### config.mk
export PLATFORM = asap7
export DESIGN_NAME = sm510_lcd_capture
export DESIGN_NICKNAME = d
export VERILOG_FILES = /design/src/rtl/sm510_lcd_capture.sv
export SDC_FILE = /design/constraint.sdc
export NUM_CORES = 1
export LEC_CHECK = 0
export ABC_AREA = 0
export BUFFER_PORTS_ARGS = -buffer_cell BUFx2_ASAP7_75t_R
export CAP_MARGIN = 40
export CORE_ASPECT_RATIO = 1.2
export CORE_UTILIZATION = 40
export CORNER = BC
export DETAILED_ROUTE_END_ITERATION = 16
export PLACE_DENSITY_LB_ADDON = 0.2
export SYNTH_ARGS = -nofsm -noshare
export SYNTH_HDL_FRONTEND = slang
export SYNTH_SLANG_ARGS = --single-unit
export TNS_END_PERCENT = 50
### constraint.sdc
# times in ps, capacitances in fF
create_clock -name clk -period 830 [get_ports clk]
set_input_delay 0 -clock clk [delete_from_list [all_inputs] [get_ports clk]]
set_output_delay 0 -clock clk [all_outputs]
set_load 2 [all_outputs]
### src/rtl/sm510_lcd_capture.sv
// SM510 LCD frame capture: rebuilds 4-common frames into a double-buffered 4x33 bitmap, with a registered read port.
// Row write 2+SETTLE clk after H changes at the pins; frame_done one clk after the last row; freeze defers the swap.
module sm510_lcd_capture #(
    parameter int unsigned SETTLE  = 2,
    parameter logic [23:0] TIMEOUT = 24'd2000000
) (
    input  logic        clk,
    input  logic        rst,
    input  logic [3:0]  H,
    input  logic [15:0] segA,
    input  logic [15:0] segB,
    input  logic        Bs,
    input  logic        freeze,
    input  logic [1:0]  rd_row,
    output logic [32:0] rd_data,
    output logic        frame_done,
    output logic [7:0]  frame_cnt,
    output logic        seq_err,
    output logic        blank
);
    typedef enum logic [1:0] {IDLE, CAP, DONE} state_t;

    localparam logic [3:0] SET = SETTLE[3:0];

    state_t      state_q;
    logic [3:0]  h_q, h_prev_q;
    logic [32:0] seg_q;
    logic [3:0]  settle_q, settle_d;
    logic [23:0] tmo_q, tmo_d;
    logic [1:0]  expect_q;
    logic        sel_q;
    logic [32:0] buf_q [2][4];

    logic       h_chg, strobe, tmo_hit, swap;
    logic [1:0] idx;

    always_comb begin
        h_chg    = (h_q != h_prev_q);
        settle_d = h_chg ? 4'd0 : ((settle_q == SET) ? SET : settle_q + 4'd1);
        tmo_d    = h_chg ? 24'd0 : ((tmo_q == TIMEOUT) ? TIMEOUT : tmo_q + 24'd1);
        // Strobe on the single cycle the settle count is about to reach SETTLE.
        strobe   = !h_chg && (settle_q == SET - 4'd1) && $onehot(h_q);
        tmo_hit  = !h_chg && (tmo_q == TIMEOUT - 24'd1);
        swap     = (state_q == DONE) && !freeze;
        idx      = 2'd0;
        case (h_q)
            4'b0010: idx = 2'd1;
            4'b0100: idx = 2'd2;
            4'b1000: idx = 2'd3;
            default: idx = 2'd0;
        endcase
    end

    always_ff @(posedge clk) begin
        if (!rst) begin
            state_q    <= IDLE;
            h_q        <= 4'd0;
            h_prev_q   <= 4'd0;
            seg_q      <= 33'd0;
            settle_q   <= 4'd0;
            tmo_q      <= 24'd0;
            expect_q   <= 2'd0;
            sel_q      <= 1'b0;
            rd_data    <= 33'd0;
            frame_done <= 1'b0;
            frame_cnt  <= 8'd0;
            seq_err    <= 1'b0;
            blank      <= 1'b1;
            for (int b = 0; b < 2; b++) begin
                for (int r = 0; r < 4; r++) begin
                    buf_q[b][r] <= 33'd0;
                end
            end
        end else begin
            h_q        <= H;
            seg_q      <= {Bs, segB, segA};
            h_prev_q   <= h_q;
            settle_q   <= settle_d;
            tmo_q      <= tmo_d;
            frame_done <= 1'b0;
            seq_err    <= 1'b0;
            // Registered before any swap lands, so a read never sees a half-switched buffer.
            rd_data    <= buf_q[sel_q][rd_row];
            case (state_q)
                IDLE: begin
                    if (strobe && idx == 2'd0) begin
                        buf_q[~sel_q][0] <= seg_q;
                        expect_q         <= 2'd1;
                        state_q          <= CAP;
                    end
                end
                CAP: begin
                    if (strobe) begin
                        if (idx == expect_q) begin
                            buf_q[~sel_q][idx] <= seg_q;
                            if (idx == 2'd3) state_q <= DONE;
                            else             expect_q <= expect_q + 2'd1;
                        end else begin
                            seq_err <= 1'b1;
                            if (idx == 2'd0) begin
                                buf_q[~sel_q][0] <= seg_q;
                                expect_q         <= 2'd1;
                            end else begin
                                state_q <= IDLE;
                            end
                        end
                    end
                end
                DONE: begin
                    if (swap) begin
                        sel_q      <= ~sel_q;
                        frame_done <= 1'b1;
                        frame_cnt  <= frame_cnt + 8'd1;
                        blank      <= 1'b0;
                        state_q    <= IDLE;
                    end
                end
                default: state_q <= IDLE;
            endcase
            // A stalled driver abandons any partial frame; a pending swap still completes.
            if (tmo_hit && !swap) begin
                blank   <= 1'b1;
                state_q <= IDLE;
            end
        end
    end
endmodule

# [After elaboration in Yosys (flattened, before gate mapping)]
# Memories as Yosys holds them, arrays and structs flattened. A register that Yosys moved wholly into a read port is not among the register bits.
# Cells that the tools add are included.
[totals] register_bits=118 ram_bits=264 word_cells=248 memories=1
[mem_list] name="buf_q" depth=2 word_bits=132 read_ports=1 rd_clocked_by_memory_dff=1 wr=2 line="32" source="logic [32:0] buf_q [2][4];"
[classes] add_sub_neg=7 order_cmp=3 n_eq_ne=20 mux=109 n_bitwise=70 n_reduce_logical=23
[ops] operator="$mux W132" count=3
[ops] operator="$reduce_or A132 Y1" count=1
[ops] operator="$mux W33" count=3
[ops] operator="$mux W1" count=86
[ops] operator="$bmux W33 S2" count=1
[ops] operator="$demux W33 S2" count=1
[ops] operator="$or A1 B1 Y1" count=66
[ops] operator="$eq A24 B21 Y1 const B" count=2
[ops] operator="$add A24 B1 Y24 const B" count=1
[ops] operator="$mux W2" count=11
[ops] operator="$mux W21" count=1
[ops] operator="$ne A3 B3 Y1 const B" count=4
[ops] operator="$pmux W2 S3" count=2
[ops] operator="$reduce_and A5 Y1" count=2
[ops] operator="$add A8 B1 Y8 const B" count=1
[ops] operator="$eq A4 B2 Y1 const B" count=2
[ops] operator="$logic_and A1 B1 Y1" count=7
[ops] operator="$ge A3 B3 Y1 const B" count=2
[ops] operator="$ne A2 B2 Y1 const B" count=3
[ops] operator="$not A2 Y3" count=2
[ops] operator="$reduce_or A3 Y1" count=2
[ops] operator="$add A1 B1 Y2" count=2
[ops] operator="$add A4 B1 Y4 const B" count=1
[ops] operator="$eq A2 B2 Y1 const B" count=2
[ops] operator="other kinds (18)" count=24

# [Depth between registers and ports, before layout]
# Gate-level depths: netlist of run 1.
[logic_depth] word_depth=13 ltp_mapped=10

# [Worst setup path after synthesis of run 1]
# OpenSTA, ideal clock, no wires.
[synth_path] path_type="register -> register" from="reg tmo_q[0]" to="reg tmo_q[23]" t_arrival_ps=274.9 path_slack_ps=540.1 stages_incl_launch_ff=9 synth_period_minus_slack_ps=289.9 cell_sequence="DFFHQNx1 OR5x1 OR5x1 OR3x1 BUFx3 OR3x1 OR4x1 XOR2x2 AND2x4"
[synth_via] elab_chain_cells=2 elab_cells_between_ends=3 classes_between="add/sub: 1; eq/ne: 1; reduce/logical: 1"
[synth_lines] item="from (decl)" line="29" source="logic [23:0] tmo_q, tmo_d;"
[synth_lines] item="from (signal assigned)" line="79" source="tmo_q <= tmo_d;"
[synth_lines] item="parallel branches: the longest is 2 deep, another holds $add A24 B1 Y24"
# Several ways; the timed one is not identified.
# A chain may end at the register's enable or synchronous reset.

==> metrics.txt, run 1 <==
run status completed; nets@finish 2153; total placed cells including tap cells approximately 2100; DRC violation count after routing 0; number of inserted diodes 0; worst path required time approximately 880 ps; half-perimeter wire length after detailed placement about 3.2 mm; number of buffers added on ports 85; total global routing overflow 0; post-DR vias/cell roughly 7.4; Non-Filler Instances around 2300; Final TNS setup 0 ps; Routed Antenna Nets 0; die boundary width between 20 and 25 µm; Core Rows 100; post-DR wirelength/cell 2.413 µm; count of vias placed by the detailed router around 17000; chip height 29.22 µm; cts hold-fix bufs ~230; Non-Filler Cell Area, Final ~280 µm²; IO Count 86; final WL between 5 and 6 mm; leakage power approximately 180 nW; clock tree from TritonCTS done; final critical path time including I/O delays and setup approximately 420 ps; Area growth, synth to finish 11.62%; final weighted congestion in routability-driven placement 0.5320; final clock skew between 7 and 8 ps; area of the die 721.2 µm²; register bit count reported by yosys roughly 380; Max-Cap Viols 0; Setup Fix Bufs, Post-CTS 0; total of warnings raised by yosys 1; Syn Inst Count between 1500 and 2000; sequential-to-total area share from yosys stat 0.4522; global-route wire length before repair roughly 8.5 mm; largest voltage drop on the vdd net ~1.7 mV; total area of sequential cells between 100 and 150 µm²; endpoint class of the critical path flop; global-route usage over all layers 0.09175; H-tree depth 1; crit path launch type flop; pin count of the biggest net entering global routing 108; Fmax approximately 2400 MHz; Netlist Area Pre-Place between 200 and 250 µm²; arrival time of the worst setup path about 480 ps; post-cts repair resize count 0; share of cells above drive strength 1 0.3048; total count of max-transition violations in the final report 0; max_slew headroom 0.2336; flip-flop cell with the highest count after synthesis DFFHQNx1; root buffer selected by CTS BUFx8; number of distinct library cells after synthesis 24; largest driver fanout on the critical path 48; slew at the pin with the worst max-slew slack between 200 and 250 ps; starting density of the core 0.4043; RSZ-0062 raised after global routing no; number of sinks on the clock net ~380; endpoints failing hold 0; placeable core region 610.9 µm²; period utilisation layout 0.5075; number of iterations in the first detailed-routing pass 4; path category of the worst min-delay check primary input to flop; via count of the first global-routing pass 15810; filler cell count in the final layout about 3000; total setup violations reported at the end of the flow 0; power density of the placed cells ~4800 mW/mm²; area occupied by multi-input gates about 110 µm²; TritonCTS buffer count 21; maximum root-to-sink buffer count 3; Hold Slack 3.570 ps; drt initial violations approximately 350; Post-DP Area about 250 µm²; worst setup path category flop to flop; post-synth net total 1971; async set or reset register ratio after synthesis 0; clock transition at the register clock pins on the worst setup and hold paths after CTS ~17 ps; Avg Synthesized Cell Area 0.1280 µm²; later-pin clock latency in the skew report slightly above 70 ps
## synth_stat cells (8+ instances only)
cell type / n / area, µm²
AND2x2: 97 / 8.486
AND3x1: 99 / 8.661
AO21x1: 181 / 15.83
BUFx2: 164 / 11.96
BUFx3: 15 / 1.312
DFFHQNx1: 383 / 111.7
INVx1: 207 / 9.054
NAND2x1: 118 / 10.32
NOR2x1: 73 / 6.386
OA211x2: 136 / 15.86
OAI21x1: 171 / 19.95
OR2x2: 8 / 0.6998
OR3x1: 217 / 18.98
OR4x1: 9 / 0.9185
XNOR2x2: 11 / 1.764
XOR2x2: 10 / 1.604
## critical path: stages, from the launching register on
cell,delay (ps)
DFFHQNx1,66
INVx1,26
AND5x1,34
AOI22x1,18
AO21x1,46
AO21x2,71
BUFx3,68
OR3x1,38
OAI21x1,6
## registers in the layout, summed over array words and instances (netlist names), named ones only
| signal | flops |
|---|---|
| settle_q | 4 |
| seg_q | 33 |
| frame_done | 1 |
| sel_q | 1 |
| h_q | 4 |
| blank | 1 |
| state_q | 2 |
| buf_q | 264 |
| rd_data | 33 |
| seq_err | 1 |
| frame_cnt | 8 |
| tmo_q | 24 |
| expect_q | 2 |
| h_prev_q | 4 |
## path summary, 6_finish.rpt
kind,startpoint,end,slack (ps),cells past startpoint
hold / removal,Bs,seg_q[32]$_SDFF_PN0_,4,7
setup reg to reg,h_q[2]$_SDFF_PN0_,buf_q[1][84]$_DFFE_PP_,409,8
hold reg to reg,blank$_SDFFE_PP1P_,blank$_SDFFE_PP1P_,36,1
setup / recovery,h_q[2]$_SDFF_PN0_,buf_q[1][84]$_DFFE_PP_,409,8
## where the power goes
| part | leakage, nW | internal [mW] | switching [mW] | total, mW |
|---|---|---|---|---|
| clock | 8.36 | 0.278 | 0.250 | 0.528 |
| combinational | 113 | 0.0432 | 0.0461 | 0.0895 |
| sequential | 62.9 | 0.701 | 0.0120 | 0.713 |
## cells by family (layout without fill, tap and decap cells)
logic type                count (synthesis)  count (layout)  share of synthesized area
AOI/OAI and AO/OA                       502             502                     0.2160
xor gates and xnor gates                 21              21                    0.01364
DFF                                     383             383                     0.4522
and+or+nand+nor                         637             637                     0.2278
buffers and inverters                   386             580                    0.09038
## metal layers
layer | wire length (µm) | global-route usage | vias up
M1 | - | - | 6790
M2 | 2277 | 0.2170 | 9512
M3 | 2836 | 0.1980 | 702
M4 | 381 | 0.01340 | 77
M5 | 98 | 0.01402 | 4
M6 | 0 | 0 | 2
M7 | 11 | 0.001533 | -
## through the flow
stage	util	power, mW	setup WS, ps
6_report	0.4513	1.331	408.8
5_1_grt	0.4513	1.358	399.2
4_1_cts	0.4511	1.337	416.8
3_5_place_dp	0.4095	0.8033	404.9
3_3_place_gp	0.4042	0.8008	409.9
2_1_floorplan	-	0.7895	540.1
## layout by cell type, fill, tap and decap left out, types with 2 or more instances in the layout
cell / instances
DFFHQNx1: 382
BUFx2: 316
OR3x1: 217
INVx1: 205
AO21x1: 180
OAI21x1: 171
OA211x2: 136
NAND2x1: 118
AND3x1: 99
AND2x2: 97
NOR2x1: 73
BUFx16f: 21
XNOR2x2: 11
BUFx3: 11
XOR2x2: 10
OR4x1: 9
OR2x2: 8
OA21x2: 7
BUFx12f: 7
AND5x1: 6
AND4x1: 6
BUFx12: 5
AOI21x1: 3
OR5x1: 3
BUFx8: 3
INVx2: 2
AOI22x1: 2
AOI211x1: 2
BUFx4f: 2
BUFx6f: 2
## layout make-up
type	instances	area share
well taps	200	0.02116
clock buffers	31	0.02946
repair buffers	338	0.09906
flip-flops and latches	383	0.4052
inverters	207	0.03295
multi-input cells	1160	0.4099
clock inverters	4	0.002327
(Power assumes the default switching activity.)
==> inputs of run 2 (changes only) <==
==> constraint.sdc (replaced) <==
# times in ps, capacitances in fF
create_clock -name clk -period 370 [get_ports clk]
set_input_delay 0 -clock clk [delete_from_list [all_inputs] [get_ports clk]]
set_output_delay 0 -clock clk [all_outputs]
set_load 2 [all_outputs]
==> metrics.txt, run 2 (synthesized netlist as in run 1, its figures left out) <==
area of the die 721.2 µm² (unchanged); pin count of the biggest net entering global routing 114 (+5.6%); power density of the placed cells 11050 mW/mm² (+130%); total placed cells including tap cells 2081 (+1.1%); post-cts repair resize count 0 (unchanged); Routed Antenna Nets 0 (unchanged); placeable core region 610.9 µm² (unchanged); max_slew headroom 0.4725 (+0.2389); total global routing overflow 0 (unchanged); WL M4 396 µm (+3.9%); largest driver fanout on the critical path 33 (-31%); nets@finish 2180 (+1.3%); final WL 5.582 mm (-0.41%); starting density of the core 0.4043 (unchanged); clock tree from TritonCTS done; arrival time of the worst setup path 391 ps (-85 ps); Area growth, synth to finish 12.67%; final weighted congestion in routability-driven placement 0.5331 (+0.21%); die boundary width 24.68 µm (unchanged); final clock skew 8.800 ps (+1.051 ps); worst path required time 427 ps (-458 ps); maximum root-to-sink buffer count 3 (unchanged); post-DR vias/cell 7.338 (-0.24%); slew at the pin with the worst max-slew slack 168.8 ps (-76.45 ps); Final TNS setup 0 ps (unchanged); clock transition at the register clock pins on the worst setup and hold paths after CTS 18 ps (about the same); commonest cells after routing, fill and taps aside DFFHQNx1 (382), BUFx2 (317), OR3x1 (217); endpoints failing hold 0 (unchanged); Fmax 2991 MHz (+26%); minimum setup slack among reg-to-reg paths 36 ps (-373 ps); H-tree depth 1 (unchanged); worst reg2reg path depth 7 (-1); length of routed wiring on M2 2.331 mm (+2.4%); number of iterations in the first detailed-routing pass 4 (unchanged); number of buffers added on ports 85 (unchanged); global-route usage over all layers 0.09163 (-0.0001181); flip-flop count of the largest register, all copies and words added 264 (unchanged); post-DR wirelength/cell 2.373 µm (-1.6%); period utilisation layout 0.9037 (+0.3961); biggest registers after layout buf_q x264, rd_data x33, seg_q x33; later-pin clock latency in the skew report 74 ps (+3 ps); path category of the worst min-delay check primary input to flop; share of cells above drive strength 1 0.3141 (+0.009369); chip height 29.22 µm (unchanged); total setup violations reported at the end of the flow 0 (unchanged); TritonCTS buffer count 21 (unchanged); worst slack, placed 45.98 ps (-358.9 ps); Core Rows 100 (unchanged); RSZ-0062 raised after global routing no; endpoint class of the critical path flop; crit path launch type flop; final critical-path setup slack 35.64 ps (-373.1 ps); global-route wire length before repair 8.548 mm (+0.42%); worst setup path category flop to flop; Non-Filler Instances 2352 (+1.2%); filler cell count in the final layout 3047 (+2.2%); drt initial violations 474 (+35%); via count of the first global-routing pass 15980 (+1.1%); M3 Routed Length 2.762 mm (-2.6%); number of sinks on the clock net 383 (unchanged); half-perimeter wire length after detailed placement 3.196 mm (+0.25%); number of inserted diodes 0 (unchanged); Max-Cap Viols 0 (unchanged); largest voltage drop on the vdd net 5.038 mV (+200%); root buffer selected by CTS BUFx8; leading cell type in the layout, fill and taps excluded DFFHQNx1; register with the highest flop count buf_q; leakage power 187.0 nW (+1.5%); IO Count 86 (unchanged); run status completed; instance count along the most critical hold path 7 (unchanged); final critical path time including I/O delays and setup 334.4 ps (-86.89 ps); DRC violation count after routing 0 (unchanged); total count of max-transition violations in the final report 0 (unchanged); count of vias placed by the detailed router 17260 (+1.0%)
-- run 2: critical path, stage by stage, from the launching register on --
cell and delay, ps:
DFFHQNx1 68, XOR2x2 33, OR5x1 37, OR3x1 42, OR3x1 29, OA21x2 58
OR3x1 33, OAI21x1 6
-- run 2: repair_timing --
| action | in CTS | in global routing |
|---|---|---|
| setup buffers | 0 | 0 |
| hold endpoints to repair | 149 | 0 |
| hold buffers | 233 | 0 |
-- run 2: path summary, 6_finish.rpt --
kind                        startpoint                     endpoint
setup / recovery     h_q[2]$_SDFF_PN0_       buf_q[1][87]$_DFFE_PP_
hold / removal                      Bs         seg_q[32]$_SDFF_PN0_
setup reg to reg     h_q[2]$_SDFF_PN0_       buf_q[1][87]$_DFFE_PP_
hold reg to reg   seg_q[32]$_SDFF_PN0_  buf_q[1][131]$_SDFFCE_PN0P_
-- run 2: per-layer routing --
layer | part of all wire | global-route usage
M4 | 0.071 | 0.01393
M6 | 0 | 0
M5 | 0.016 | 0.01280
M2 | 0.42 | 0.2232
M7 | 0 | 0
M3 | 0.49 | 0.1937
-- run 2: metrics by stage --
step             util  power (mW)  cell area [µm²]  hold slack (ps)
2_1_floorplan       -       1.771            247.0            2.153
3_3_place_gp   0.4095       1.799            250.1            13.81
3_5_place_dp   0.4113       1.803            251.3            13.81
4_1_cts        0.4550       3.091            278.0            1.154
5_1_grt        0.4555       3.137            278.3           0.1177
6_report       0.4555       3.074            278.3            4.234
-- run 2: cell type report --
class / instances / area (µm²) / area share
sequential: 383 / 111.7 / 0.4014
multi-input combinational: 1160 / 113.0 / 0.4060
tap: 200 / 5.832 / 0.02096
clock inverter: 6 / 0.7873 / 0.002829
inverter: 207 / 9.083 / 0.03264
clock buffer: 31 / 8.938 / 0.03212
timing repair buffer: 365 / 28.96 / 0.1041
-- run 2: where the power goes --
group / total, mW / internal (mW) / switching (mW) / leakage, nW
registers: 1.60 / 1.57 / 0.0265 / 62.9
logic: 0.203 / 0.0981 / 0.105 / 115
clock network: 1.27 / 0.698 / 0.575 / 9.37
total: 3.07 / 2.37 / 0.706 / 187
==> inputs of run 3 (changes only) <==
--- a/config.mk
+++ b/config.mk
@@ -6,7 +6,7 @@
 export NUM_CORES = 1
 export LEC_CHECK = 0
 export ABC_AREA = 0
-export BUFFER_PORTS_ARGS = -buffer_cell BUFx2_ASAP7_75t_R
+export BUFFER_PORTS_ARGS = -buffer_cell BUFx4_ASAP7_75t_R
 export CAP_MARGIN = 40
 export CORE_ASPECT_RATIO = 1.2
 export CORE_UTILIZATION = 40
==> metrics.txt, run 3 (synthesized netlist as in run 1, its figures left out) <==
clock tree from TritonCTS done; nets@finish 2153 (-1.2%); crit path launch type flop; number of sinks on the clock net 383 (unchanged); Power Internal 2.323 mW (-1.9%); maximum cell stage delay along the critical path 65 ps (-2 ps); largest driver fanout on the critical path 21 (-36%); total setup violations reported at the end of the flow 0 (unchanged); Total Power Consumption 3.033 mW (-1.3%); Non-Filler Instances 2326 (-1.1%); number of buffers added on ports 85 (unchanged); number of inserted diodes 0 (unchanged); area of the die 721.2 µm² (unchanged); total placed cells including tap cells 2074 (-0.34%); final clock skew 9.794 ps (+0.9939 ps); run status completed; M2 Track Usage GR 0.2202 (-0.002936); biggest registers after layout buf_q x264, rd_data x33, seg_q x33; proportion of total power due to net switching 0.2342 (+0.004595); leading cell type in the layout, fill and taps excluded DFFHQNx1; RSZ-0062 raised after global routing no; placeable core region 610.9 µm² (unchanged); final weighted congestion in routability-driven placement 0.5361 (+0.56%); worst-path cell with the longest stage delay DFFHQNx1; final WL 5.567 mm (-0.27%); post-DR wirelength/cell 2.393 µm (+0.85%); global-route usage over all layers 0.09142 (-0.0002097); post-cts repair resize count 0 (unchanged); maximum root-to-sink buffer count 3 (unchanged); sequential power share 0.527 (+0.007); post-DR vias/cell 7.479 (+1.9%); Post-DP Area 252.6 µm² (+0.55%); global-route track usage on M3 0.1972 (+0.003477); commonest cells after routing, fill and taps aside DFFHQNx1 (382), OR3x1 (217), BUFx2 (215); Routed Antenna Nets 0 (unchanged); Hold Crit Start freeze; Hold Path End frame_done$_SDFF_PN0_; Non-Filler Cell Area, Final 277.5 µm² (-0.27%); Area growth, synth to finish 12.37%; H-tree depth 1 (unchanged); worst reg2reg path depth 8 (+1); worst path required time 425 ps (about the same); number of iterations in the first detailed-routing pass 4 (unchanged); slew at the pin with the worst max-slew slack 180.8 ps (+12.04 ps); drt initial violations 410 (-14%); final critical path time including I/O delays and setup 341.0 ps (+6.633 ps); TritonCTS buffer count 21 (unchanged); minimum setup slack among reg-to-reg paths 29 ps (-7 ps); flip-flop count of the largest register, all copies and words added 264 (unchanged); pin count of the biggest net entering global routing 105 (-7.9%); Fmax 2933 MHz (-1.9%); path category of the worst min-delay check primary input to flop; Max-Cap Viols 0 (unchanged); starting density of the core 0.4043 (unchanged); Reg-to-Reg End buf_q[1][21]$_DFFE_PP_; via count of the first global-routing pass 15960 (-0.12%); final critical-path setup slack 29.01 ps (-6.633 ps); worst-path cell chain INVx1 > AND5x1 > AOI22x1 > AO21x1 > AO21x2 > BUFx6f > OR3x1 > OAI21x1; max_slew headroom 0.4349 (-0.03763); FF-to-FF Start h_q[2]$_SDFF_PN0_; count of vias placed by the detailed router 17400 (+0.79%); Hold Slack 2.367 ps (-1.867 ps); final core utilization 0.4543 (-0.001241); total count of max-transition violations in the final report 0 (unchanged); global routing's busiest layer M2; half-perimeter wire length after detailed placement 3.308 mm (+3.5%); IO Count 86 (unchanged); DRC violation count after routing 0 (unchanged); part of the power in the clock network 0.406 (-0.008); arrival time of the worst setup path 396 ps (+5 ps); chip height 29.22 µm (unchanged); die boundary width 24.68 µm (unchanged); worst slack, placed 37.02 ps (-8.955 ps); Core Rows 100 (unchanged); share of cells above drive strength 1 0.3057 (-0.008388); period utilisation layout 0.9216 (+0.01793); instance count along the most critical hold path 6 (-1); total global routing overflow 0 (unchanged); power density of the placed cells 10930 mW/mm² (-1.1%); Final TNS setup 0 ps (unchanged); M4 track demand over resource in global routing 0.01223 (-0.001708); global-route wire length before repair 8.563 mm (+0.18%); clock transition at the register clock pins on the worst setup and hold paths after CTS 18 ps (about the same); largest voltage drop on the vdd net 5.049 mV (+0.22%); switching power total 0.7105 mW (+0.65%); register with the highest flop count buf_q; later-pin clock latency in the skew report 74 ps (about the same); endpoint class of the critical path flop; endpoints failing hold 0 (unchanged); Combinational Power Share 0.067 (about the same); root buffer selected by CTS BUFx8; worst setup path category flop to flop; leakage power 187.0 nW (about the same)
## run 3: cell types whose count changed in the layout (fill, tap and decap cells not counted), moves of 2 or more
cell     delta
BUFx4      +85
BUFx2     -102
BUFx24      -2
BUFx16f     -3
BUFx3       -7
## run 3: how the worst max path moves through the flow
stage | endpoint | slack (ps) | start | cells after the start
floorplan | tmo_q[23]$_SDFF_PP0_ | 80 | tmo_q[0]$_SDFF_PP0_ | 8
global placement | buf_q[0][71]$_SDFFCE_PN0P_ | 42 | h_q[2]$_SDFF_PN0_ | 8
detailed placement | buf_q[0][65]$_SDFFCE_PN0P_ | 37 | h_q[2]$_SDFF_PN0_ | 8
CTS | buf_q[1][24]$_DFFE_PP_ | 34 | h_q[2]$_SDFF_PN0_ | 8
global route | buf_q[1][83]$_DFFE_PP_ | 17 | h_q[2]$_SDFF_PN0_ | 8
finish | buf_q[1][21]$_DFFE_PP_ | 29 | h_q[2]$_SDFF_PN0_ | 8
## run 3: final cells by class
class                   instances  area, µm²
inverters                     207      9.083
fillers                      3021      333.4
well taps                     200      5.832
multi-input cells            1160      113.0
repair buffers                338      28.62
clock inverters                 8      1.006
clock buffers                  30      8.296
flip-flops and latches        383      111.7
## run 3: power by group through the flow
stage	combinational (mW)	clock (mW)	sequential, mW
after floorplan	0.139	0	1.63
after global placement	0.155	0	1.65
after detailed placement	0.155	0	1.65
after CTS	0.202	1.24	1.60
after global routing	0.212	1.28	1.60
final	0.203	1.23	1.60
## run 3: metal layers
layer | share of wire | vias up | routed length (µm)
M3 | 0.51 | 806 | 2815
M6 | 0 | 0 | 0
M4 | 0.067 | 80 | 375
M2 | 0.41 | 9716 | 2296
M1 | - | 6793 | -
M7 | 0 | - | 0
M5 | 0.014 | 0 | 79
## run 3: critical path: cells and delay by family, from the launching register on
family,cells,cell delay [ps]
simple gates,2,60
compound gates,4,124
flops,1,65
buf+inv,2,60
## run 3: what timing repair did
action                                  CTS  global route
endpoints found under the hold margin    80             2
setup buffers                             0             0
hold buffers                            212             2
endpoints found under the setup margin    0             0
